The PDK used here is ASAP7 with modified .lib files: the timing, capacitance and power values were changed, while the .lef, .gds and wire RC files are unchanged. All results below are for the modified .lib, and differ from what the original PDK gives.

--- src/rtl/dac_pkg.sv ---
// Shared types and constants for the DAC playback path.
package dac_pkg;

    localparam int unsigned SAMPLES_PER_WORD = 8;
    localparam int unsigned SAMPLE_W         = 16;
    localparam int unsigned WORD_W           = SAMPLES_PER_WORD * SAMPLE_W;
    localparam int unsigned IDX_W            = $clog2(SAMPLES_PER_WORD);

    localparam logic [SAMPLE_W-1:0] IDLE_CODE_DEFAULT = 16'h8000;

    typedef logic [SAMPLE_W-1:0] sample_t;
    typedef logic [WORD_W-1:0]   word_t;

    typedef enum logic [1:0] {
        IDLE  = 2'd0,
        PRIME = 2'd1,
        PLAY  = 2'd2,
        DRAIN = 2'd3
    } state_e;

    // Oldest sample sits in the top slice of a word.
    function automatic sample_t first_sample(input word_t w);
        return w[WORD_W-1 -: SAMPLE_W];
    endfunction

endpackage

--- src/rtl/word_fifo_sync.sv ---
// Single-clock word FIFO with registered level/full/empty and a one-clock flush.
module word_fifo_sync #(
    parameter int unsigned DEPTH = 4,
    parameter int unsigned W     = 128
) (
    input  logic                     clk,
    input  logic                     rst_n,
    input  logic                     push,
    input  logic                     pop,
    input  logic                     flush,
    input  logic [W-1:0]             wr_data,
    output logic [W-1:0]             rd_data_c,
    output logic                     full,
    output logic                     empty,
    output logic [$clog2(DEPTH):0]   level
);

    localparam int unsigned PTR_W = $clog2(DEPTH);
    localparam int unsigned LVL_W = PTR_W + 1;

    logic [W-1:0]     mem [DEPTH];
    logic [PTR_W-1:0] wr_ptr_q;
    logic [PTR_W-1:0] rd_ptr_q;
    logic [LVL_W-1:0] level_d;
    logic             do_push;
    logic             do_pop;

    assign do_push   = push && !full;
    assign do_pop    = pop && !empty;
    assign rd_data_c = mem[rd_ptr_q];

    always_comb begin
        level_d = level;
        if (flush) begin
            level_d = '0;
        end else if (do_push && !do_pop) begin
            level_d = level + LVL_W'(1);
        end else if (do_pop && !do_push) begin
            level_d = level - LVL_W'(1);
        end
    end

    always_ff @(posedge clk or negedge rst_n) begin
        if (!rst_n) begin
            wr_ptr_q <= '0;
            rd_ptr_q <= '0;
            level    <= '0;
            full     <= 1'b0;
            empty    <= 1'b1;
        end else begin
            if (flush) begin
                wr_ptr_q <= '0;
                rd_ptr_q <= '0;
            end else begin
                if (do_push) wr_ptr_q <= wr_ptr_q + PTR_W'(1);
                if (do_pop)  rd_ptr_q <= rd_ptr_q + PTR_W'(1);
            end
            level <= level_d;
            full  <= (level_d == LVL_W'(DEPTH));
            empty <= (level_d == '0);
        end
    end

    // Storage carries no reset; validity is tracked by the pointers.
    always_ff @(posedge clk) begin
        if (do_push && !flush) mem[wr_ptr_q] <= wr_data;
    end

endmodule

--- src/rtl/dac_word_unpacker.sv ---
// Buffers 128-bit sample words and plays one 16-bit sample per rate slot to the DAC.
module dac_word_unpacker
    import dac_pkg::*;
#(
    parameter int unsigned   FIFO_DEPTH  = 4,
    parameter int unsigned   PRIME_WORDS = 2,
    parameter logic [15:0]   IDLE_CODE   = IDLE_CODE_DEFAULT
) (
    input  logic                          clk,
    input  logic                          rst_n,
    input  logic [127:0]                  word_data,
    input  logic                          word_valid,
    output logic                          word_ready,
    input  logic                          play_en,
    input  logic [7:0]                    rate_div,
    output logic [15:0]                   dac_data,
    output logic                          dac_data_vld,
    output logic                          underflow,
    output logic                          busy,
    output logic [$clog2(FIFO_DEPTH):0]   fifo_level
);

    localparam int unsigned LVL_W = $clog2(FIFO_DEPTH) + 1;
    localparam logic [IDX_W-1:0] LAST_IDX = IDX_W'(SAMPLES_PER_WORD - 1);

    state_e           state_q, state_d;
    logic [7:0]       cnt_q, cnt_d;
    logic [7:0]       rate_q, rate_d;
    logic [IDX_W-1:0] idx_q, idx_d;
    word_t            shreg_q, shreg_d;
    logic             need_word_q, need_word_d;
    sample_t          dac_d;
    logic             vld_d;
    logic             underflow_d;

    logic             fifo_pop_c;
    logic             fifo_flush_c;
    word_t            fifo_head_c;
    logic             fifo_full;
    logic             fifo_empty;
    logic             slot_c;

    word_fifo_sync #(
        .DEPTH (FIFO_DEPTH),
        .W     (WORD_W)
    ) u_fifo (
        .clk       (clk),
        .rst_n     (rst_n),
        .push      (word_valid),
        .pop       (fifo_pop_c),
        .flush     (fifo_flush_c),
        .wr_data   (word_data),
        .rd_data_c (fifo_head_c),
        .full      (fifo_full),
        .empty     (fifo_empty),
        .level     (fifo_level)
    );

    assign word_ready = !fifo_full;
    assign slot_c     = (state_q != IDLE) && (cnt_q == rate_q);

    always_comb begin
        state_d      = state_q;
        cnt_d        = cnt_q;
        rate_d       = rate_q;
        idx_d        = idx_q;
        shreg_d      = shreg_q;
        need_word_d  = need_word_q;
        dac_d        = dac_data;
        vld_d        = 1'b0;
        underflow_d  = underflow;
        fifo_pop_c   = 1'b0;
        fifo_flush_c = 1'b0;

        // rate_div is only taken on slot boundaries so a slot never stretches mid-count
        if (state_q == IDLE || slot_c) begin
            cnt_d  = '0;
            rate_d = rate_div;
        end else begin
            cnt_d = cnt_q + 8'd1;
        end

        case (state_q)
            IDLE: begin
                dac_d = IDLE_CODE;
                if (play_en) begin
                    state_d     = PRIME;
                    underflow_d = 1'b0;
                end
            end
            PRIME: begin
                if (!play_en) begin
                    state_d = IDLE;
                end else if (fifo_level >= LVL_W'(PRIME_WORDS)) begin
                    state_d     = PLAY;
                    shreg_d     = fifo_head_c;
                    fifo_pop_c  = 1'b1;
                    idx_d       = '0;
                    need_word_d = 1'b0;
                    cnt_d       = '0;
                    rate_d      = rate_div;
                end
            end
            PLAY: begin
                if (!play_en) state_d = DRAIN;
            end
            DRAIN: begin
                if (play_en) begin
                    state_d = PLAY;
                end else if (need_word_q) begin
                    fifo_flush_c = 1'b1;
                    dac_d        = IDLE_CODE;
                    state_d      = IDLE;
                end
            end
            default: state_d = IDLE;
        endcase

        // New words are only fetched while playback is still requested.
        if (slot_c && (state_q == PLAY || state_q == DRAIN)) begin
            if (!need_word_q) begin
                dac_d = first_sample(shreg_q);
                vld_d = 1'b1;
                if (idx_q == LAST_IDX) begin
                    idx_d = '0;
                    if (play_en && !fifo_empty) begin
                        shreg_d    = fifo_head_c;
                        fifo_pop_c = 1'b1;
                    end else begin
                        need_word_d = 1'b1;
                    end
                end else begin
                    idx_d   = idx_q + IDX_W'(1);
                    shreg_d = shreg_q << SAMPLE_W;
                end
            end else if (play_en && !fifo_empty) begin
                dac_d       = first_sample(fifo_head_c);
                vld_d       = 1'b1;
                shreg_d     = fifo_head_c << SAMPLE_W;
                idx_d       = IDX_W'(1);
                fifo_pop_c  = 1'b1;
                need_word_d = 1'b0;
            end else if (state_q == PLAY) begin
                dac_d       = IDLE_CODE;
                underflow_d = 1'b1;
            end
        end
    end

    always_ff @(posedge clk or negedge rst_n) begin
        if (!rst_n) begin
            state_q      <= IDLE;
            cnt_q        <= '0;
            rate_q       <= '0;
            idx_q        <= '0;
            shreg_q      <= '0;
            need_word_q  <= 1'b1;
            dac_data     <= IDLE_CODE;
            dac_data_vld <= 1'b0;
            underflow    <= 1'b0;
            busy         <= 1'b0;
        end else begin
            state_q      <= state_d;
            cnt_q        <= cnt_d;
            rate_q       <= rate_d;
            idx_q        <= idx_d;
            shreg_q      <= shreg_d;
            need_word_q  <= need_word_d;
            dac_data     <= dac_d;
            dac_data_vld <= vld_d;
            underflow    <= underflow_d;
            busy         <= (state_d != IDLE);
        end
    end

endmodule

--- config.mk ---
export PLATFORM = asap7
export DESIGN_NAME = dac_word_unpacker
export DESIGN_NICKNAME = d
export VERILOG_FILES = /design/src/rtl/dac_pkg.sv /design/src/rtl/word_fifo_sync.sv /design/src/rtl/dac_word_unpacker.sv
export SDC_FILE = /design/constraint.sdc
export NUM_CORES = 1
export LEC_CHECK = 0
export ABC_AREA = 1
export BUFFER_PORTS_ARGS = -buffer_cell BUFx2_ASAP7_75t_R
export CORE_UTILIZATION = 55
export CORNER = TC
export CTS_CLUSTER_SIZE = 28
export DETAILED_ROUTE_END_ITERATION = 12
export PLACE_DENSITY_LB_ADDON = 0.2
export SLEW_MARGIN = 10
export SYNTH_ARGS = -nofsm -noshare
export SYNTH_HDL_FRONTEND = slang
export SYNTH_SLANG_ARGS = --single-unit
export TC_NLDM_LIB_FILES = /design/modified/asap7sc7p5t_AO_RVT_TT_nldm_211120.lib /design/modified/asap7sc7p5t_INVBUF_RVT_TT_nldm_220122.lib /design/modified/asap7sc7p5t_OA_RVT_TT_nldm_211120.lib /design/modified/asap7sc7p5t_SIMPLE_RVT_TT_nldm_211120.lib /design/modified/asap7sc7p5t_SEQ_RVT_TT_nldm_220123.lib
--- constraint.sdc ---
# times in ps, capacitances in fF
create_clock -name clk -period 242 [get_ports clk]
set_input_delay 0 -clock clk [delete_from_list [all_inputs] [get_ports clk]]
set_output_delay 0 -clock clk [all_outputs]
set_load 5 [all_outputs]
--- asap7_excerpts/config.mk ---
# From asap7/config.mk (excerpt)
# The design's config.mk overrides what is set with ?=.
export DONT_USE_CELLS          = *x1p*_ASAP7* *xp*_ASAP7*
export DONT_USE_CELLS          += SDF* ICG*
export IO_PLACER_H             ?= M4
export IO_PLACER_V             ?= M5
export MIN_ROUTING_LAYER       ?= M2
export MIN_CLK_ROUTING_LAYER   ?= M4
export MAX_ROUTING_LAYER       ?= M7
--- asap7_excerpts/tech.lef ---
# From asap7/lef/asap7_tech_1x_201209.lef (excerpt)
LAYER M2
  TYPE ROUTING ;
  DIRECTION HORIZONTAL ;
  WIDTH 0.018 ;
  PITCH 0.045 0.036 ;
END M2
LAYER M3
  TYPE ROUTING ;
  DIRECTION VERTICAL ;
  PITCH 0.036 ;
  WIDTH 0.018 ;
END M3
LAYER M4
  TYPE ROUTING ;
  DIRECTION HORIZONTAL ;
  PITCH 0.048 ;
  WIDTH 0.024 ;
END M4
LAYER M5
  TYPE ROUTING ;
  DIRECTION VERTICAL ;
  PITCH 0.048 ;
  WIDTH 0.024 ;
END M5
LAYER M6
  TYPE ROUTING ;
  DIRECTION HORIZONTAL ;
  PITCH 0.064 ;
  WIDTH 0.032 ;
END M6
LAYER M7
  TYPE ROUTING ;
  DIRECTION VERTICAL ;
  PITCH 0.064 ;
  WIDTH 0.032 ;
  TYPE ROUTING ;
  DIRECTION VERTICAL ;
END M7
# From asap7/lef/asap7sc7p5t_28_R_1x_220121a.lef (excerpt)
SITE asap7sc7p5t
  CLASS CORE ;
  SIZE 0.054 BY 0.270 ;
END asap7sc7p5t
--- asap7_excerpts/setRC.tcl ---
# From asap7/setRC.tcl (excerpt)
# Resistance in kohm and capacitance in fF, per um of wire. Final timing uses extracted values instead.
set_layer_rc -layer M2 -resistance 4.62311E-02 -capacitance 1.84542E-01
set_layer_rc -layer M3 -resistance 3.63251E-02 -capacitance 1.53955E-01
set_layer_rc -layer M4 -resistance 2.03083E-02 -capacitance 1.89434E-01
set_layer_rc -layer M5 -resistance 1.93005E-02 -capacitance 1.71593E-01
set_layer_rc -layer M6 -resistance 1.18619E-02 -capacitance 1.76146E-01
set_layer_rc -layer M7 -resistance 1.25311E-02 -capacitance 1.47030E-01
set_wire_rc -signal -resistance 3.23151E-02 -capacitance 1.73323E-01
set_wire_rc -clock -resistance 5.13971E-02 -capacitance 1.44549E-01
--- asap7_excerpts/modified/cells.lib ---
/* modified .lib (not the original values) */
/* An excerpt, not the whole library; the values are the modified ones that the flow read. It holds,
   for a selection of cell families, the type with the most instances after synthesis of the first
   run. It also covers part of the worst setup path after layout of the first run. Some of that
   path's arcs have their delay table, with only the index points near the path's slews and loads.
   Of an arc's conditions, only those that set its delay on the path are kept. The other tables are
   samples, cut to their first index points. All files have the units and conditions of the first.
   Other cells, attributes and tables are omitted. */
/* /design/modified/asap7sc7p5t_AO_RVT_TT_nldm_211120.lib (modified) */
library (asap7sc7p5t_AO_RVT_TT_nldm_211120) {
  delay_model : table_lookup;
  capacitive_load_unit (1,ff);
  leakage_power_unit : "1pW";
  time_unit : "1ps";
  voltage_unit : "1V";
  input_threshold_pct_fall : 50;
  input_threshold_pct_rise : 50;
  nom_voltage : 0.7;
  output_threshold_pct_fall : 50;
  output_threshold_pct_rise : 50;
  slew_lower_threshold_pct_fall : 10;
  slew_lower_threshold_pct_rise : 10;
  slew_upper_threshold_pct_fall : 90;
  slew_upper_threshold_pct_rise : 90;
  lu_table_template (delay_template_7x7_x1) {
    variable_1 : input_net_transition;
    variable_2 : total_output_net_capacitance;
  }
  power_lut_template (power_template_7x7_x1) {
    variable_1 : input_transition_time;
    variable_2 : total_output_net_capacitance;
  }
  cell (AO21x1_ASAP7_75t_R) {
    area : 0.08748;
    leakage_power () {
      value : 140.746;
    }
    pin (Y) {
      direction : output;
      function : "(A1 * A2) + (B)";
      max_capacitance : 46.08;
      internal_power () {
        related_pin : "B";
        when : "(!A1 * !A2)";
        rise_power (power_template_7x7_x1) {
          index_1 ("5, 10, 20");
          index_2 ("0.72, 1.44, 2.88");
          values ( \
            "0.0869219, 0.0904084, 0.0932627", \
            "0.0833443, 0.0866338, 0.0895931", \
            "0.079839, 0.0826113, 0.0863457" \
          );
        }
      }
    }
    pin (A1) {
      direction : input;
      capacitance : 0.717272;
    }
    pin (A2) {
      direction : input;
      capacitance : 0.735326;
    }
    pin (B) {
      direction : input;
      capacitance : 0.736251;
    }
  }
  cell (AO32x1_ASAP7_75t_R) {
    area : 0.11664;
    pin (Y) {
      direction : output;
      function : "(A1 * A2 * A3) + (B1 * B2)";
      max_capacitance : 46.08;
      timing () {
        related_pin : "A2";
        timing_sense : positive_unate;
        timing_type : combinational;
        when : "(A1 * A3 * B1 * !B2)";
        cell_fall (delay_template_7x7_x1) {
          index_1 ("5, 10");
          index_2 ("0.72, 1.44");
          values ( \
            "15.9088, 17.852", \
            "16.681, 18.6234" \
          );
        }
      }
    }
    pin (A1) {
      direction : input;
      capacitance : 0.648095;
    }
    pin (A2) {
      direction : input;
      capacitance : 0.537765;
    }
    pin (A3) {
      direction : input;
      capacitance : 0.600272;
    }
    pin (B1) {
      direction : input;
      capacitance : 0.571536;
    }
    pin (B2) {
      direction : input;
      capacitance : 0.517462;
    }
  }
}
/* /design/modified/asap7sc7p5t_INVBUF_RVT_TT_nldm_220122.lib (modified) */
library (asap7sc7p5t_INVBUF_RVT_TT_nldm_211120) {
  lu_table_template (delay_template_7x7_x1) {
    variable_1 : input_net_transition;
    variable_2 : total_output_net_capacitance;
  }
  cell (BUFx2_ASAP7_75t_R) {
    area : 0.0729;
    leakage_power () {
      value : 241.474;
    }
    pin (Y) {
      direction : output;
      function : "A";
      max_capacitance : 92.16;
    }
    pin (A) {
      direction : input;
      capacitance : 0.683877;
    }
  }
  cell (BUFx6f_ASAP7_75t_R) {
    area : 0.1458;
    pin (Y) {
      direction : output;
      function : "A";
      max_capacitance : 184.32;
      timing () {
        related_pin : "A";
        timing_sense : positive_unate;
        timing_type : combinational;
        cell_fall (delay_template_7x7_x1) {
          index_1 ("10, 20, 40");
          index_2 ("23.04, 46.08, 92.16, 184.32");
          values ( \
            "16.7338, 23.7872, 37.7127, 65.4956", \
            "18.6737, 25.7168, 39.6154, 67.3987", \
            "22.1438, 29.1776, 43.1461, 70.9341" \
          );
        }
      }
    }
    pin (A) {
      direction : input;
      capacitance : 1.53967;
    }
  }
  cell (INVx1_ASAP7_75t_R) {
    area : 0.04374;
    leakage_power () {
      value : 87.9931;
    }
    pin (Y) {
      direction : output;
      function : "!A";
      max_capacitance : 46.08;
    }
    pin (A) {
      direction : input;
      capacitance : 0.855501;
    }
  }
  cell (INVx2_ASAP7_75t_R) {
    area : 0.05832;
    pin (Y) {
      direction : output;
      function : "!A";
      max_capacitance : 92.16;
      timing () {
        related_pin : "A";
        timing_sense : negative_unate;
        timing_type : combinational;
        cell_fall (delay_template_7x7_x1) {
          index_1 ("40, 80");
          index_2 ("1.44, 2.88");
          values ( \
            "7.93787, 10.8831", \
            "10.3568, 14.4308" \
          );
        }
      }
    }
    pin (A) {
      direction : input;
      capacitance : 1.64608;
    }
  }
}
/* /design/modified/asap7sc7p5t_OA_RVT_TT_nldm_211120.lib (modified) */
library (asap7sc7p5t_OA_RVT_TT_nldm_211120) {
  lu_table_template (delay_template_7x7_x1) {
    variable_1 : input_net_transition;
    variable_2 : total_output_net_capacitance;
  }
  cell (OA21x2_ASAP7_75t_R) {
    area : 0.10206;
    leakage_power () {
      value : 248.951;
    }
    pin (Y) {
      direction : output;
      function : "(A1 * B) + (A2 * B)";
      max_capacitance : 92.16;
      timing () {
        related_pin : "A1";
        timing_sense : positive_unate;
        timing_type : combinational;
        cell_rise (delay_template_7x7_x1) {
          index_1 ("5, 10");
          index_2 ("1.44, 2.88");
          values ( \
            "12.6209, 14.8276", \
            "13.531, 15.7361" \
          );
        }
      }
    }
    pin (A1) {
      direction : input;
      capacitance : 0.75437;
    }
    pin (A2) {
      direction : input;
      capacitance : 0.795452;
    }
    pin (B) {
      direction : input;
      capacitance : 0.778809;
    }
  }
}
/* /design/modified/asap7sc7p5t_SIMPLE_RVT_TT_nldm_211120.lib (modified) */
library (asap7sc7p5t_SIMPLE_RVT_TT_nldm_211120) {
  lu_table_template (delay_template_7x7_x1) {
    variable_1 : input_net_transition;
    variable_2 : total_output_net_capacitance;
  }
  power_lut_template (power_template_7x7_x1) {
    variable_1 : input_transition_time;
    variable_2 : total_output_net_capacitance;
  }
  cell (AND3x1_ASAP7_75t_R) {
    area : 0.08748;
    leakage_power () {
      value : 112.851;
    }
    pin (Y) {
      direction : output;
      function : "(A * B * C)";
      max_capacitance : 46.08;
      timing () {
        related_pin : "C";
        timing_sense : positive_unate;
        timing_type : combinational;
        cell_fall (delay_template_7x7_x1) {
          index_1 ("160, 320");
          index_2 ("0.72, 1.44");
          values ( \
            "33.6157, 36.0926", \
            "44.0375, 46.8741" \
          );
        }
      }
    }
    pin (A) {
      direction : input;
      capacitance : 0.790272;
    }
    pin (B) {
      direction : input;
      capacitance : 0.74104;
    }
    pin (C) {
      direction : input;
      capacitance : 0.740069;
    }
  }
  cell (NAND2x1_ASAP7_75t_R) {
    area : 0.08748;
    leakage_power () {
      value : 154.188;
    }
    pin (Y) {
      direction : output;
      function : "(!A) + (!B)";
      max_capacitance : 46.08;
      timing () {
        related_pin : "B";
        timing_sense : negative_unate;
        timing_type : combinational;
        cell_rise (delay_template_7x7_x1) {
          index_1 ("20, 40, 80");
          index_2 ("2.88, 5.76");
          values ( \
            "22.1985, 33.4674", \
            "29.2885, 40.9799", \
            "39.8723, 54.7649" \
          );
        }
      }
    }
    pin (A) {
      direction : input;
      capacitance : 1.0892;
    }
    pin (B) {
      direction : input;
      capacitance : 1.08936;
    }
  }
  cell (NOR2x1_ASAP7_75t_R) {
    area : 0.08748;
    leakage_power () {
      value : 178.897;
    }
    pin (Y) {
      direction : output;
      function : "(!A * !B)";
      max_capacitance : 46.08;
      timing () {
        related_pin : "A";
        timing_sense : negative_unate;
        timing_type : combinational;
        cell_rise (delay_template_7x7_x1) {
          index_1 ("5, 10, 20");
          index_2 ("0.72, 1.44, 2.88");
          values ( \
            "7.40693, 9.64603, 14.0571", \
            "8.60691, 10.8637, 15.2977", \
            "10.5121, 13.0233, 17.4811" \
          );
        }
      }
      internal_power () {
        related_pin : "B";
        rise_power (power_template_7x7_x1) {
          index_1 ("5, 10, 20");
          index_2 ("0.72, 1.44");
          values ( \
            "0.255451, 0.260457", \
            "0.247352, 0.255055", \
            "0.241791, 0.245896" \
          );
        }
      }
    }
    pin (A) {
      direction : input;
      capacitance : 1.30177;
    }
    pin (B) {
      direction : input;
      capacitance : 1.32233;
    }
  }
  cell (OR2x2_ASAP7_75t_R) {
    area : 0.08748;
    leakage_power () {
      value : 244.803;
    }
    pin (Y) {
      direction : output;
      function : "(A) + (B)";
      max_capacitance : 92.16;
      timing () {
        related_pin : "A";
        timing_sense : positive_unate;
        timing_type : combinational;
        cell_rise (delay_template_7x7_x1) {
          index_1 ("5, 10, 20");
          index_2 ("1.44, 2.88, 5.76");
          values ( \
            "11.401, 13.4798, 17.1987", \
            "12.488, 14.5767, 18.2973", \
            "14.563, 16.6248, 20.3438" \
          );
        }
      }
    }
    pin (A) {
      direction : input;
      capacitance : 0.679001;
    }
    pin (B) {
      direction : input;
      capacitance : 0.697824;
    }
  }
  cell (TIEHIx1_ASAP7_75t_R) {
    area : 0.04374;
    leakage_power () {
      value : 1.0785;
    }
    pin (H) {
      direction : output;
      function : "1";
    }
  }
  cell (XOR2x2_ASAP7_75t_R) {
    area : 0.16038;
    leakage_power () {
      value : 550.378;
    }
    pin (Y) {
      direction : output;
      function : "(A * !B) + (!A * B)";
      max_capacitance : 92.16;
      timing () {
        related_pin : "A";
        timing_sense : positive_unate;
        timing_type : combinational;
        when : "!B";
        cell_rise (delay_template_7x7_x1) {
          index_1 ("5, 10, 20");
          index_2 ("1.44, 2.88, 5.76");
          values ( \
            "15.9022, 18.5991, 23.2212", \
            "16.7349, 19.43, 24.052", \
            "18.279, 20.9615, 25.5675" \
          );
        }
      }
    }
    pin (A) {
      direction : input;
      capacitance : 0.939254;
    }
    pin (B) {
      direction : input;
      capacitance : 0.991472;
    }
  }
}
/* /design/modified/asap7sc7p5t_SEQ_RVT_TT_nldm_220123.lib (modified) */
library (asap7sc7p5t_SEQ_RVT_TT_nldm_220123) {
  lu_table_template (delay_template_7x7) {
    variable_1 : input_net_transition;
    variable_2 : total_output_net_capacitance;
  }
  power_lut_template (passive_power_template_7x1) {
    variable_1 : input_transition_time;
  }
  cell (DFFASRHQNx1_ASAP7_75t_R) {
    area : 0.37908;
    pin (QN) {
      direction : output;
      function : "IQN";
      max_capacitance : 46.08;
      timing () {
        related_pin : "CLK";
        timing_sense : non_unate;
        timing_type : rising_edge;
        cell_fall (delay_template_7x7) {
          index_1 ("10, 20");
          index_2 ("2.88, 5.76");
          values ( \
            "36.5411, 43.6585", \
            "38.3223, 45.441" \
          );
        }
      }
    }
    pin (CLK) {
      direction : input;
      capacitance : 0.495302;
    }
    pin (D) {
      direction : input;
      capacitance : 0.600997;
    }
    pin (RESETN) {
      direction : input;
      capacitance : 0.791575;
    }
    pin (SETN) {
      direction : input;
      capacitance : 1.15501;
    }
    ff (IQN,IQNN) {
      clear : "!SETN";
      clocked_on : "CLK";
      next_state : "!D";
      preset : "!RESETN";
    }
  }
  cell (DFFHQNx1_ASAP7_75t_R) {
    area : 0.2916;
    leakage_power () {
      value : 372.174;
    }
    pin (QN) {
      direction : output;
      function : "IQN";
      max_capacitance : 46.08;
    }
    pin (CLK) {
      direction : input;
      capacitance : 0.507968;
      internal_power () {
        when : "(!D * !QN)";
        fall_power (passive_power_template_7x1) {
          index_1 ("5, 10");
          values ( \
            "0.407424, 0.404988" \
          );
        }
      }
    }
    pin (D) {
      direction : input;
      capacitance : 0.59794;
    }
    ff (IQN,IQNN) {
      clocked_on : "CLK";
      next_state : "!D";
    }
  }
}
Results with the modified .lib:
## Word level (Yosys, flattened, before mapping)

Memory sizes are Yosys's and may differ from the RTL's.
Index checks and enable logic that the tools add are counted.

| word-level totals | value |
|---|---|
| register bits after elaboration | 178 |
| bits in latches | 0 |
| bits in writable memories | 512 |
| memory bits (read-only) | 0 |
| input bits | 140 |
| output and inout bits | 23 |
| logic and storage cells | 123 |
| memories kept | 1 |

| cells by class | value |
|---|---|
| add/subtract/negate cells | 6 |
| multipliers | 0 |
| divide/modulo/power cells | 0 |
| order comparisons | 1 |
| eq/ne operators | 6 |
| shift operators | 0 |
| mux-type cells | 73 |
| bitwise logic cells | 0 |
| reduce and logical (&&, ||, !) cells | 21 |

Memories:

| memory | words | bits a word | rd ports | clocked after Yosys merged registers in | write ports | line | text |
|---|---|---|---|---|---|---|---|
| u_fifo.mem | 4 | 128 | 1 | 0 | 1 | word_fifo_sync.sv:21 | `logic [W-1:0] mem [DEPTH];` |

Operators with widths:

| operator | number |
|---|---|
| two-way mux 128 bit | 8 |
| two-way mux 16 bit | 6 |
| two-way mux 8 bit | 8 |
| one-hot mux 16 bit (2 select lines) | 1 |
| two-way mux 3 bit | 10 |
| two-way mux 1 bit | 29 |
| two-way mux 2 bit | 10 |
| adder 8 x 1 -> 8 bit, second input constant | 1 |
| equality test 8 bit | 1 |
| logical AND 1 bit | 8 |
| one-hot mux 2 bit (4 select lines) | 1 |
| nonzero test 2 bit | 4 |
| adder 3 x 1 -> 3 bit, second input constant | 2 |
| equality test 3 bit, second input constant | 2 |
| zero test 1 bit | 5 |
| adder 2 x 1 -> 2 bit, second input constant | 2 |
| equality test 2 bit, second input constant | 2 |
| >= comparator 3 x 2 -> 1 bit, second input constant | 1 |
| zero test 3 bit | 1 |
| subtractor 3 x 1 -> 3 bit, second input constant | 1 |
| equality test 2 x 1 -> 1 bit, second input constant | 1 |
| zero test 2 bit | 1 |
| logical OR 1 bit | 2 |

## Logic depth before layout (Yosys ltp)

Gate-level depths: netlist of the first run.

| depth | value |
|---|---|
| depth after elaboration | 14 |
| gate-level depth with buffers | 11 |
| mapped depth without buffers | 11 |

## Modules after synthesis

A second synthesis of the first run with hierarchy kept.

| second synthesis, totals | value |
|---|---|
| cells, all modules | 4222 |
| area, all modules | 533.541 um2 |

By module, submodules not included:

| module | instances | cells an instance | area each (um2) | sequential area each (um2) |
|---|---|---|---|---|
| word_fifo_sync | 1 | 2446 | 323.909 | 152.711 |
| dac_word_unpacker | 1 | 1776 | 209.631 | 64.065 |

## Worst setup path after synthesis of the first run

Ideal clock, no wire load.

| timing | value |
|---|---|
| kind | register to register |
| start | register u_fifo.full |
| end | memory u_fifo.mem[0][103] |
| library setup time | 6.7 ps |
| data arrival time | 201.7 ps |
| data required time | 235.3 ps |
| path slack | 33.6 ps |
| stages on the path, launching flop included | 11 |
| buffers on the path | 3 |
| clock period less this slack | 208.4 ps |
| cell sequence | DFFASRHQNx1 > AND2x2 > INVx1 > NOR2x1 > INVx1 > OR3x1 > BUFx2 > BUFx2 > BUFx2 > NOR2x1 > AO21x1 |

| on the way | value |
|---|---|
| longest elaborated chain between the ends | 5 |

Ends and longest elaborated chain:

| what | line | text |
|---|---|---|
| from (decl) | word_fifo_sync.sv:13 | `output logic full,` |
| from (signal assigned) | word_fifo_sync.sv:59 | `full <= (level_d == LVL_W'(DEPTH));` |
| zero test 1 bit | word_fifo_sync.sv:28 | `assign do_push = push && !full;` |
| logical AND 1 bit | word_fifo_sync.sv:28 |  |
| logical AND 1 bit | word_fifo_sync.sv:66 | `if (do_push && !flush) mem[wr_ptr_q] <= wr_data;` |
| two-way mux 1 bit | word_fifo_sync.sv:66 |  |
| two-way mux 1 bit (not written as such) | word_fifo_sync.sv:66 |  |
| to (decl) | word_fifo_sync.sv:21 |  |

Every way passes these cells.

## Final worst setup path of the first run

| timing | value |
|---|---|
| start | register u_fifo.empty |
| end | register shreg_q[73] |

| on the way | value |
|---|---|
| longest elaborated chain between the ends | 6 |
| elaborated cells between the ends (all ways) | 7 |
| classes of those cells | mux (5); reduce/logical (2) |

Ends and longest elaborated chain:

| what | line | text |
|---|---|---|
| from (decl) | word_fifo_sync.sv:14 | `output logic empty,` |
| from (signal assigned) | word_fifo_sync.sv:60 | `empty <= (level_d == '0);` |
| zero test 1 bit * | dac_word_unpacker.sv:126, dac_word_unpacker.sv:136 |  |
| logical AND 1 bit * | dac_word_unpacker.sv:126, dac_word_unpacker.sv:136 |  |
| two-way mux 128 bit | dac_word_unpacker.sv:126 | `if (play_en && !fifo_empty) begin` |
| two-way mux 128 bit | dac_word_unpacker.sv:124 | `if (idx_q == LAST_IDX) begin` |
| two-way mux 128 bit * | dac_word_unpacker.sv:121 | `if (!need_word_q) begin` |
| two-way mux 128 bit * | dac_word_unpacker.sv:120 | `if (slot_c && (state_q == PLAY \|\| state_q == DRAIN)) begin` |
| named net shreg_d[73] | dac_word_unpacker.sv:30 | `word_t shreg_q, shreg_d;` |
| to (signal assigned) | dac_word_unpacker.sv:167 | `shreg_q <= shreg_d;` |
| to (decl) | dac_word_unpacker.sv:30 |  |

Mark *: on every way through the listed nets, which the timed path passes. The rest lies on a longest branch.
A chain may end at the register's enable or synchronous reset.

## The excerpt's cells in the synthesized netlist of the first run

Instances and area:

| library cell | number | total area (um2) |
|---|---|---|
| AO21x1 | 790 | 69.109 |
| DFFHQNx1 | 512 | 149.299 |
| NOR2x1 | 493 | 43.128 |
| INVx1 | 449 | 19.639 |
| BUFx2 | 329 | 23.984 |
| OA21x2 | 304 | 31.026 |
| NAND2x1 | 233 | 20.383 |
| AO32x1 | 180 | 20.995 |
| DFFASRHQNx1 | 178 | 67.476 |
| AND3x1 | 94 | 8.223 |
| OR2x2 | 50 | 4.374 |
| XOR2x2 | 11 | 1.764 |
| INVx2 | 4 | 0.233 |
| BUFx6f | 3 | 0.437 |
| TIEHIx1 | 1 | 0.044 |
| other types (21) | 361 | 42.369 |
| total | 3992 | 502.485 |

## Worst setup path after layout of the first run, arc by arc

With extracted wires. A load is pins plus wire; the timer also models wire resistance, so a delay can differ from the table's value at that load.

| launch | value |
|---|---|
| kind | register to register |
| clock arrival at the launching flip-flop | 55.0 ps |

Arcs:

| library cell | arc | edges | wire delay to the input (ps) | slew at the input (ps) | fanout | load (fF) | arc delay (ps) | arrival at the output (ps) |
|---|---|---|---|---|---|---|---|---|
| DFFASRHQNx1 | CLK to QN | rise to fall | 0.0 | 15.0 | 5 | 5.45 | 43.4 | 98.4 |
| NAND2x1 | B to Y | fall to rise | 0.7 | 30.3 | 4 | 4.81 | 33.2 | 132.2 |
| INVx2 | A to Y | rise to fall | 0.8 | 49.3 | 2 | 2.68 | 11.1 | 144.2 |
| BUFx6f | A to Y | fall to fall | 0.2 | 13.0 | 93 | 88.22 | 17.0 | 161.4 |
| AND3x1 | C to Y | fall to fall | 89.6 | 280.4 | 1 | 0.74 | 41.5 | 292.5 |
| AO221x1 | C to Y | fall to fall | 0.1 | 10.9 | 1 | 0.88 | 18.0 | 310.6 |
| AO32x1 | A2 to Y | fall to fall | 0.1 | 8.0 | 1 | 0.69 | 16.3 | 326.9 |

| at the end point | value |
|---|---|
| data arrival time | 327.0 ps |
| data required time | 287.7 ps |
| path slack | -39.3 ps |

Results with the modified .lib:
==> results.json, run 1 <==
{
  "setup_slack_ps": -39.3,
  "hold_viol": 0,
  "required_ps": 288,
  "die_x_um": 32.2,
  "ys_seq_area_share_pct": 43.1,
  "nNetsFinal": 5198,
  "route.detailed.drc": 0,
  "violations": "negative setup slack",
  "status": "finished, violations left",
  "clock_skew_ps": 8.30,
  "cts.sinks": 690,
  "rows": 111,
  "fin_crit_sh_pct": 116,
  "grt_overflow": 0,
  "grt_start_max_net_pins": 109,
  "drt_wl_total_um": 12200,
  "htree_levels": 2,
  "p_leak_nw": 752,
  "multi_input_area_um2": 240,
  "finalPower_w": 0.0186,
  "post-cts-setup-buffers": 0,
  "clock_latency_ps": 56,
  "cts_tree": "done",
  "core_um2": 905,
  "avgSynthCellArea_um2": 0.126,
  "grt_pass1_wl_um": 19000,
  "grt_pass1_vias": 36746,
  "cts.reportedPaths.clkPinSlew_ps": 20,
  "dieArea_um2": 1040,
  "power-per-cell-area_nw_per_um2": 31000,
  "cp_max_fo": 93,
  "slew_violations": 0,
  "crit_type": "reg -> reg",
  "grt_util_all_layers_pct": 13.9,
  "synth_top_area_share_pct": 29.7,
  "start_util_pct": 55.5,
  "setup_tns_ps": -1266,
  "antenna_cells": 0,
  "synth_area_leaders": "DFFHQNx1 (30%), AO21x1 (14%), DFFASRHQNx1 (13%), NOR2x1 (8.6%), OA21x2 (6.2%)",
  "ys_seq_elements": 690,
  "synth_area_um2": 502,
  "rsz0062_at_grt": "no",
  "cp.arrival_ps": 327,
  "area.growth.synth_to_final_pct": 19.5,
  "yosysUniqueCellTypes": 36,
  "worst_pin_slew_ps": 293,
  "ir_drop_v": 0.0106,
  "hold_path_class": "in -> reg",
  "detail_route.first_pass.iterations": 5,
  "routedWlPerCell_um": 2.27,
  "layout-drive-gt1-share_pct": 34.3,
  "die_h_um": 32.2,
  "synthesis.instances": 3992,
  "postRouteAntennaNets": 0,
  "synth_area_leader_cell": "DFFHQNx1",
  "cts_buffers": 34,
  "max_freq_ghz": 3.55,
  "slew_headroom_pct": 8.53,
  "clockBufferDepth": 3,
  "drtIter0Drc": 1053,
  "portBuffers": 162,
  "gp_congestion": 0.582,
  "vias_per_cell": 7.46,
  "n_fill_cell": 4699,
  "critical_path.startpoint_type": "flop",
  "setup_viol": 58,
  "dpl.hpwl_um": 7350,
  "io_pins": 163,
  "end_kind": "flop",
  "seq_area_um2": 217,
  "period_needed_ps": 281,
  "cts_root_buf": "BUFx8",
  "maxCapViolCount": 0,
  "num_vias": 40020,
  "synth_warnings": 1
}
[cells by family (layout without fill, tap and decap cells)]
| logic type | after synthesis | in the layout | share of synthesized area (%) |
|---|---|---|---|
| AOI/OAI and AO/OA | 1498 | 1498 | 30.1 |
| and+or+nand+nor | 998 | 998 | 17.4 |
| DFF | 690 | 690 | 43.1 |
| xor gates and xnor gates | 11 | 11 | 0.351 |
| buffers and inverters | 794 | 1709 | 9.00 |
| other | 1 | 178 | 0.00870 |
[power by group]
group	internal [W]	total [W]	leakage, nW	switching, W
registers	0.00439	0.00565	238	0.00126
clock network	0.00119	0.00249	38.3	0.00131
logic	0.00475	0.0105	476	0.00575
total	0.0103	0.0186	752	0.00832
[synthesized netlist by cell type]
library cell and n:
INVx3 1, BUFx2 329, AOI21x1 4, AND3x1 94
OA22x2 1, BUFx12f 1, AO32x1 180, INVx1 449
OR2x2 50, NAND2x1 233, AO211x2 1, BUFx6f 3
XOR2x2 11, NOR2x2 1, DFFASRHQNx1 178, AND4x1 1
AND2x2 82, NAND2x2 1, AO21x1 790, OA21x2 304
BUFx3 7, TIEHIx1 1, AO31x2 2, NOR2x1 493
AO221x1 93, AO21x2 2, AOI211x1 1, AND2x4 1
OAI22x1 22, OA211x2 22, OAI21x1 76, OR3x1 32
DFFHQNx1 512, OR4x1 9, AND3x2 1, INVx2 4
[sequential cells by signal, indices dropped and copies added, names as in the netlist]
name / cells
u_fifo.mem: 512
idx_q: 3
cnt_q: 8
u_fifo.empty: 1
shreg_q: 128
state_q: 2
u_fifo.full: 1
u_fifo.level: 3
rate_q: 8
u_fifo.rd_ptr_q: 2
busy: 1
dac_data: 16
underflow: 1
dac_data_vld: 1
need_word_q: 1
u_fifo.wr_ptr_q: 2
[final cells by class]
type                            instances  share of cell area, %
Multi-Input combinational cell       2507                   40.0
Timing Repair Buffer                 1193                   15.5
Inverter                              454                   3.34
Tie cell                              178                   1.30
Tap cell                              278                   1.35
Clock inverter                         11                  0.184
Sequential cell                       690                   36.1
Clock buffer                           51                   2.23
[layout by cell type, fill, tap and decap left out, types with 2 or more instances in the layout]
cell type and instances:
BUFx4f 2, AO31x2 2, TIEHIx1 178, OR3x1 32
AND3x1 94, OAI21x1 76, AO21x2 3, DFFASRHQNx1 178
INVx3 7, OR4x1 9, INVx1 444, OA211x2 22
AO221x1 93, AO32x1 180, AOI21x1 4, BUFx8 10
OAI22x1 22, NAND2x1 233, BUFx3 78, XOR2x2 11
INVx2 10, NOR2x1 493, DFFHQNx1 512, BUFx16f 33
OA21x2 304, BUFx10 8, BUFx2 1055, OR2x2 50
AO21x1 789, AND2x2 82, BUFx6f 58
[path summary, 6_finish.rpt]
path,from,to,slack (ps),depth (start not counted)
min in group asynchronous,rst_n,shreg_q[124],6,8
worst max-delay path,u_fifo.empty,shreg_q[73],-39,6
max in group asynchronous,rst_n,need_word_q,173,8
worst min register to register,underflow,underflow,31,1
worst min-delay path,word_data[101],u_fifo.mem[2][101],3,7
worst max register to register,u_fifo.empty,shreg_q[73],-39,6
[through the flow]
step	utilization (%)	instances	hold WS (ps)	setup slack [ps]	instance area (um^2)
after floorplan	-	4169	-14.1	33.6	510
after global placement	57.6	4408	1.06	13.5	521
after detailed placement	57.6	4408	0.853	15.5	521
after CTS	66.4	5362	0.0246	6.95	601
after global routing	66.4	5362	1.18	1.34	601
final	66.4	5362	2.97	-39.3	601
[layer usage]
layer	vias to the layer above	GRT usage (%)	routed length (um)
M6	0	0	0
M2	21753	33.3	4480
M3	2653	29.6	6130
M7	-	0	0
M5	0	2.15	282
M4	215	2.24	1300
M1	15399	-	-
[worst max-delay path: stages, from the launching register on]
cell and delay [ps]:
DFFASRHQNx1 43, NAND2x1 33, INVx2 11, BUFx6f 17, AND3x1 42, AO221x1 18
AO32x1 16
[what timing repair did]
item | 4_1_cts | 5_1_grt
endpoints found under the setup margin | 0 | 13
gates resized for setup | 0 | 1
hold endpoints to repair | 704 | 0
hold buffers | 892 | 0
No activity file was read; power rests on OpenSTA's default activity.
==> run 2: changes to the inputs <==
--- a/config.mk
+++ b/config.mk
@@ -6,11 +6,12 @@
 export NUM_CORES = 1
 export LEC_CHECK = 0
 export ABC_AREA = 1
-export BUFFER_PORTS_ARGS = -buffer_cell BUFx2_ASAP7_75t_R
+export CORE_ASPECT_RATIO = 1.1
 export CORE_UTILIZATION = 55
 export CORNER = TC
 export CTS_CLUSTER_SIZE = 28
 export DETAILED_ROUTE_END_ITERATION = 12
+export DONT_BUFFER_PORTS = 1
 export PLACE_DENSITY_LB_ADDON = 0.2
 export SLEW_MARGIN = 10
 export SYNTH_ARGS = -nofsm -noshare
Results with the modified .lib:
==> results.json, run 2 (synthesized netlist as in run 1, its figures left out) <==
{
  "worst_pin_slew_ps": 600,
  "grt_pass1_vias": 35676,
  "vias_per_cell": 7.49,
  "fin_crit_sh_pct": 121,
  "grt_util_all_layers_pct": 13.5,
  "switching_power_w": 0.00845,
  "end_kind": "flop",
  "final_cell_mix": "BUFx2 (1,237), AO21x1 (789), DFFHQNx1 (512)",
  "power-per-cell-area_nw_per_um2": 30700,
  "power.internal_w": 0.0104,
  "final_util_pct": 67.6,
  "r2r_end": "shreg_q[74]",
  "route.m4.wl_um": 1470,
  "drtIter0Drc": 1134,
  "cp.arrival_ps": 343,
  "n_fill_cell": 4558,
  "cts_tree": "done",
  "drt_wl_total_um": 12700,
  "wl_m2_um": 4500,
  "largest_register_ffs": 512,
  "grt_pass1_wl_um": 18600,
  "cts.sinks": 690,
  "hold_viol": 22,
  "stdcell_area_um2": 614,
  "dpl.hpwl_um": 7320,
  "grt_overflow": 0,
  "routedWlPerCell_um": 2.29,
  "layout-drive-gt1-share_pct": 36.6,
  "io_pins": 163,
  "mostFrequentLayoutCell": "BUFx2",
  "slew_violations": 164,
  "portBuffers": 0,
  "die_x_um": 30.8,
  "hold_path_class": "in -> async",
  "regMostFlops": "u_fifo.mem",
  "p_clk_share_pct": 12.4,
  "period_needed_ps": 293,
  "status": "finished, violations left",
  "gp_congestion": 0.577,
  "maxCapViolCount": 0,
  "htree_levels": 1,
  "whs_ps": -19.1,
  "reg2reg_depth": 6,
  "cts_root_buf": "BUFx8",
  "sw_frac_of_total_pct": 44.8,
  "die_h_um": 33.7,
  "nNetsFinal": 5383,
  "dieArea_um2": 1040,
  "setup_tns_ps": -2030,
  "cts_buffers": 31,
  "antenna_cells": 0,
  "start_util_pct": 55.3,
  "rows": 117,
  "core_um2": 909,
  "r2r_start": "u_fifo.empty",
  "setup_slack_ps": -50.6,
  "wl_m3_um": 6510,
  "clock_latency_ps": 64,
  "r2r_slack_ps": -51,
  "clockBufferDepth": 3,
  "postRouteAntennaNets": 0,
  "cts_resized": 0,
  "cts.reportedPaths.clkPinSlew_ps": 14,
  "cp_max_fo": 93,
  "critical_path.startpoint_type": "flop",
  "clock_skew_ps": 9.81,
  "dpl_cell_area_um2": 510,
  "route.detailed.drc": 0,
  "required_ps": 293,
  "max_freq_ghz": 3.42,
  "ir_drop_v": 0.0135,
  "grt_start_max_net_pins": 179,
  "num_vias": 41596,
  "slew_headroom_pct": -87.3,
  "reg_top3": "u_fifo.mem (512), shreg_q (128), dac_data (16)",
  "crit_type": "reg -> reg",
  "area.growth.synth_to_final_pct": 22.2,
  "setup_viol": 73,
  "detail_route.first_pass.iterations": 5,
  "p_seq_share_pct": 30.0,
  "p_leak_nw": 774,
  "comb_power_share_pct": 57.6,
  "violations": "negative hold slack, max-slew violations, negative setup slack"
}
-- run 2: cell count changes in the layout (fill, tap and decap cells not counted), sizes merged --
cell  change
BUF     +180
-- run 2: through the flow --
| step | cells | worst slack (ps) | total power [W] |
|---|---|---|---|
| floorplan | 4169 | 33.6 | 0.0141 |
| CTS | 5181 | 11.7 | 0.0185 |
| global route | 5557 | -0.190 | 0.0194 |
| finish | 5557 | -50.6 | 0.0189 |
| global placement | 4262 | 19.5 | 0.0153 |
| detailed placement | 4262 | 19.3 | 0.0153 |
-- run 2: cell type report --
type                    instances  area, um^2  share of cell area [%]
clock buffers                  43        11.9                    1.94
clock inverters                11        1.11                   0.180
inverters                     454        20.1                    3.27
multi-input cells            2507         240                    39.1
flip-flops and latches        690         217                    35.3
well taps                     293        8.54                    1.39
tie cells                     178        7.79                    1.27
repair buffers               1381         108                    17.5
-- run 2: power groups by stage --
| stage | sequential [W] | clock (W) | combinational, W |
|---|---|---|---|
| after floorplan | 0.00557 | 0 | 0.00852 |
| after global placement | 0.00568 | 0 | 0.00959 |
| after detailed placement | 0.00569 | 0 | 0.00964 |
| after CTS | 0.00564 | 0.00234 | 0.0105 |
| after global routing | 0.00574 | 0.00242 | 0.0113 |
| final | 0.00566 | 0.00234 | 0.0109 |
-- run 2: how the worst max path moves through the flow --
| stage | startpoint | end | depth (start not counted) |
|---|---|---|---|
| CTS | cnt_q[7] | shreg_q[10] | 10 |
| global route | u_fifo.full | u_fifo.mem[2][58] | 10 |
| finish | u_fifo.empty | shreg_q[74] | 6 |
| global placement | cnt_q[7] | shreg_q[10] | 10 |
| floorplan | u_fifo.full | u_fifo.mem[0][103] | 10 |
| detailed placement | cnt_q[7] | shreg_q[11] | 10 |
-- run 2: worst max-delay path, cell delays in order (launching register included) --
cell and delay, ps:
DFFASRHQNx1 43, NAND2x1 34, INVx2 11, BUFx6f 16
AND3x1 43, AO221x1 19, AO32x1 16
-- run 2: layer usage --
metal  global-route usage, %  up-vias  share of wire, %
M1                         -    15764                 -
M2                      32.8    22483                35
M3                      29.1     3132                51
M4                      1.77      213                12
M5                      1.56        2               1.6
M6                         0        2                 0
M7                    0.0955        -             0.071
-- run 2: timing repair --
action / 4_1_cts / 5_1_grt
setup endpoints to repair: 0 / 15
hold endpoints to repair: 713 / 286
setup buffers: 0 / 5
hold buffers: 865 / 370
==> run 3: changes to the inputs <==
--- a/config.mk
+++ b/config.mk
@@ -7,11 +7,12 @@
 export LEC_CHECK = 0
 export ABC_AREA = 1
 export CORE_ASPECT_RATIO = 1.1
-export CORE_UTILIZATION = 55
+export CORE_UTILIZATION = 49
 export CORNER = TC
 export CTS_CLUSTER_SIZE = 28
 export DETAILED_ROUTE_END_ITERATION = 12
 export DONT_BUFFER_PORTS = 1
+export GPL_ROUTABILITY_DRIVEN = 0
 export PLACE_DENSITY_LB_ADDON = 0.2
 export SLEW_MARGIN = 10
 export SYNTH_ARGS = -nofsm -noshare
==> constraint.sdc (replaced) <==
# times in ps, capacitances in fF
create_clock -name clk -period 245 [get_ports clk]
set_input_delay 0 -clock clk [delete_from_list [all_inputs] [get_ports clk]]
set_output_delay 0 -clock clk [all_outputs]
set_load 5 [all_outputs]
Results with the modified .lib:
==> results.json, run 3 (synthesized netlist as in run 1, its figures left out) <==
{
  "violations": "negative hold slack, max-slew violations",
  "p_leak_nw": 756,
  "slew_headroom_pct": -21.1,
  "grt_start_max_net_pins": 179,
  "finalPower_w": 0.0188,
  "portBuffers": 0,
  "sw_frac_of_total_pct": 44.6,
  "cts_resized": 0,
  "crit_slowest_cell": "DFFASRHQNx1",
  "antenna_cells": 0,
  "num_vias": 40424,
  "final_cell_mix": "BUFx2 (1,119), AO21x1 (789), DFFHQNx1 (512)",
  "die_x_um": 32.5,
  "status": "finished, violations left",
  "required_ps": 292,
  "cts.sinks": 690,
  "area.growth.synth_to_final_pct": 20.6,
  "hold_path_class": "in -> async",
  "end_kind": "flop",
  "grt_util_all_layers_pct": 12.5,
  "nNetsFinal": 5263,
  "reg_top3": "u_fifo.mem (512), shreg_q (128), dac_data (16)",
  "start_util_pct": 49.3,
  "drt_wl_total_um": 12600,
  "route.detailed.drc": 0,
  "cpPeakStageDelay_ps": 39,
  "detail_route.first_pass.iterations": 4,
  "grt_pass1_wl_um": 19000,
  "clock_latency_ps": 57,
  "rsz0062_at_grt": "no",
  "slew_violations": 66,
  "setup_tns_ps": 0,
  "period_needed_ps": 242,
  "clockBufferDepth": 3,
  "whs_ps": -7.09,
  "p_clk_share_pct": 12.7,
  "comb_power_share_pct": 57.7,
  "postRouteAntennaNets": 0,
  "grt_pass1_vias": 35439,
  "power.internal_w": 0.0104,
  "crit_chain": "INVx1 > AND3x1 > AND2x2 > BUFx6f > BUFx10 > NOR2x1 > AO21x1 > AO32x1",
  "maxCapViolCount": 0,
  "htree_levels": 2,
  "final_util_pct": 59.4,
  "crit_type": "reg -> reg",
  "cts_root_buf": "BUFx8",
  "routedWlPerCell_um": 2.31,
  "drtIter0Drc": 1055,
  "dpl.hpwl_um": 7540,
  "core_um2": 1020,
  "critPathBufInv": 3,
  "p_seq_share_pct": 29.6,
  "ir_drop_v": 0.0125,
  "hold_viol": 2,
  "cts.reportedPaths.clkPinSlew_ps": 11,
  "dieArea_um2": 1160,
  "max_freq_ghz": 4.13,
  "cts_tree": "done",
  "regMostFlops": "u_fifo.mem",
  "die_h_um": 35.6,
  "rows": 124,
  "setup_slack_ps": 2.96,
  "cp_top_family": "simple AND/OR/NAND/NOR gates",
  "power-per-cell-area_nw_per_um2": 31100,
  "worst_pin_slew_ps": 387,
  "fin_crit_sh_pct": 98.8,
  "critical_path.startpoint_type": "flop",
  "cp.arrival_ps": 289,
  "switching_power_w": 0.00841,
  "layout-drive-gt1-share_pct": 35.2,
  "cts_buffers": 35,
  "largest_register_ffs": 512,
  "vias_per_cell": 7.40,
  "place_ws_ps": 20.3,
  "mostFrequentLayoutCell": "BUFx2",
  "clock_skew_ps": 9.51,
  "setup_viol": 0,
  "io_pins": 163,
  "cp_max_fo": 59,
  "grt_overflow": 0
}
run 3: cell count changes in the layout (fill, tap and decap cells not counted), sizes merged:
cell / previous run / this run
INV: 464 / 468
CKINVDC: 1 / 2
BUF: 1424 / 1304
run 3: power by group through the flow:
stage,combinational (W),clock [W],sequential (W)
2_1_floorplan,0.00841,0,0.00550
3_5_place_dp,0.00955,0,0.00562
6_report,0.0109,0.00239,0.00558
5_1_grt,0.0113,0.00248,0.00567
4_1_cts,0.0106,0.00240,0.00558
3_3_place_gp,0.00952,0,0.00561
run 3: area by class of cell:
| cell class | instances | area [um^2] |
|---|---|---|
| Multi-Input combinational cell | 2507 | 240 |
| Clock buffer | 47 | 12.3 |
| Inverter | 454 | 20.1 |
| Fill cell | 5348 | 414 |
| Tie cell | 178 | 7.79 |
| Timing Repair Buffer | 1257 | 97.9 |
| Tap cell | 311 | 9.07 |
| Sequential cell | 690 | 217 |
| Clock inverter | 16 | 1.72 |
run 3: what timing repair did:
item	4_1_cts	5_1_grt
hold buffers	872	241
endpoints found under the setup margin	0	0
endpoints found under the hold margin	708	417
setup buffers	0	0
run 3: worst paths after layout:
path	start	to	slack, ps	cells after the start
min in group clk	word_data[55]	u_fifo.mem[1][55]	3	7
worst min-delay path	rst_n	shreg_q[90]	-7	2
worst max-delay path	state_q[0]	shreg_q[63]	3	8
worst min register to register	u_fifo.mem[0][2]	u_fifo.mem[0][2]	34	2
worst max register to register	state_q[0]	shreg_q[63]	3	8
max in group asynchronous	rst_n	u_fifo.empty	143	2
run 3: per-layer routing:
metal	vias up	wire length, um	track usage [%]
M5	0	203	1.52
M2	22093	4820	30.8
M6	0	0	0
M4	177	1320	2.05
M7	-	0	0
M3	2625	6280	26.2
M1	15529	-	-
run 3: metrics by stage:
step	instance area, um^2	std cells
after floorplan	510	4169
after global placement	510	4283
after detailed placement	510	4283
after CTS	588	5218
after global routing	606	5460
final	606	5460
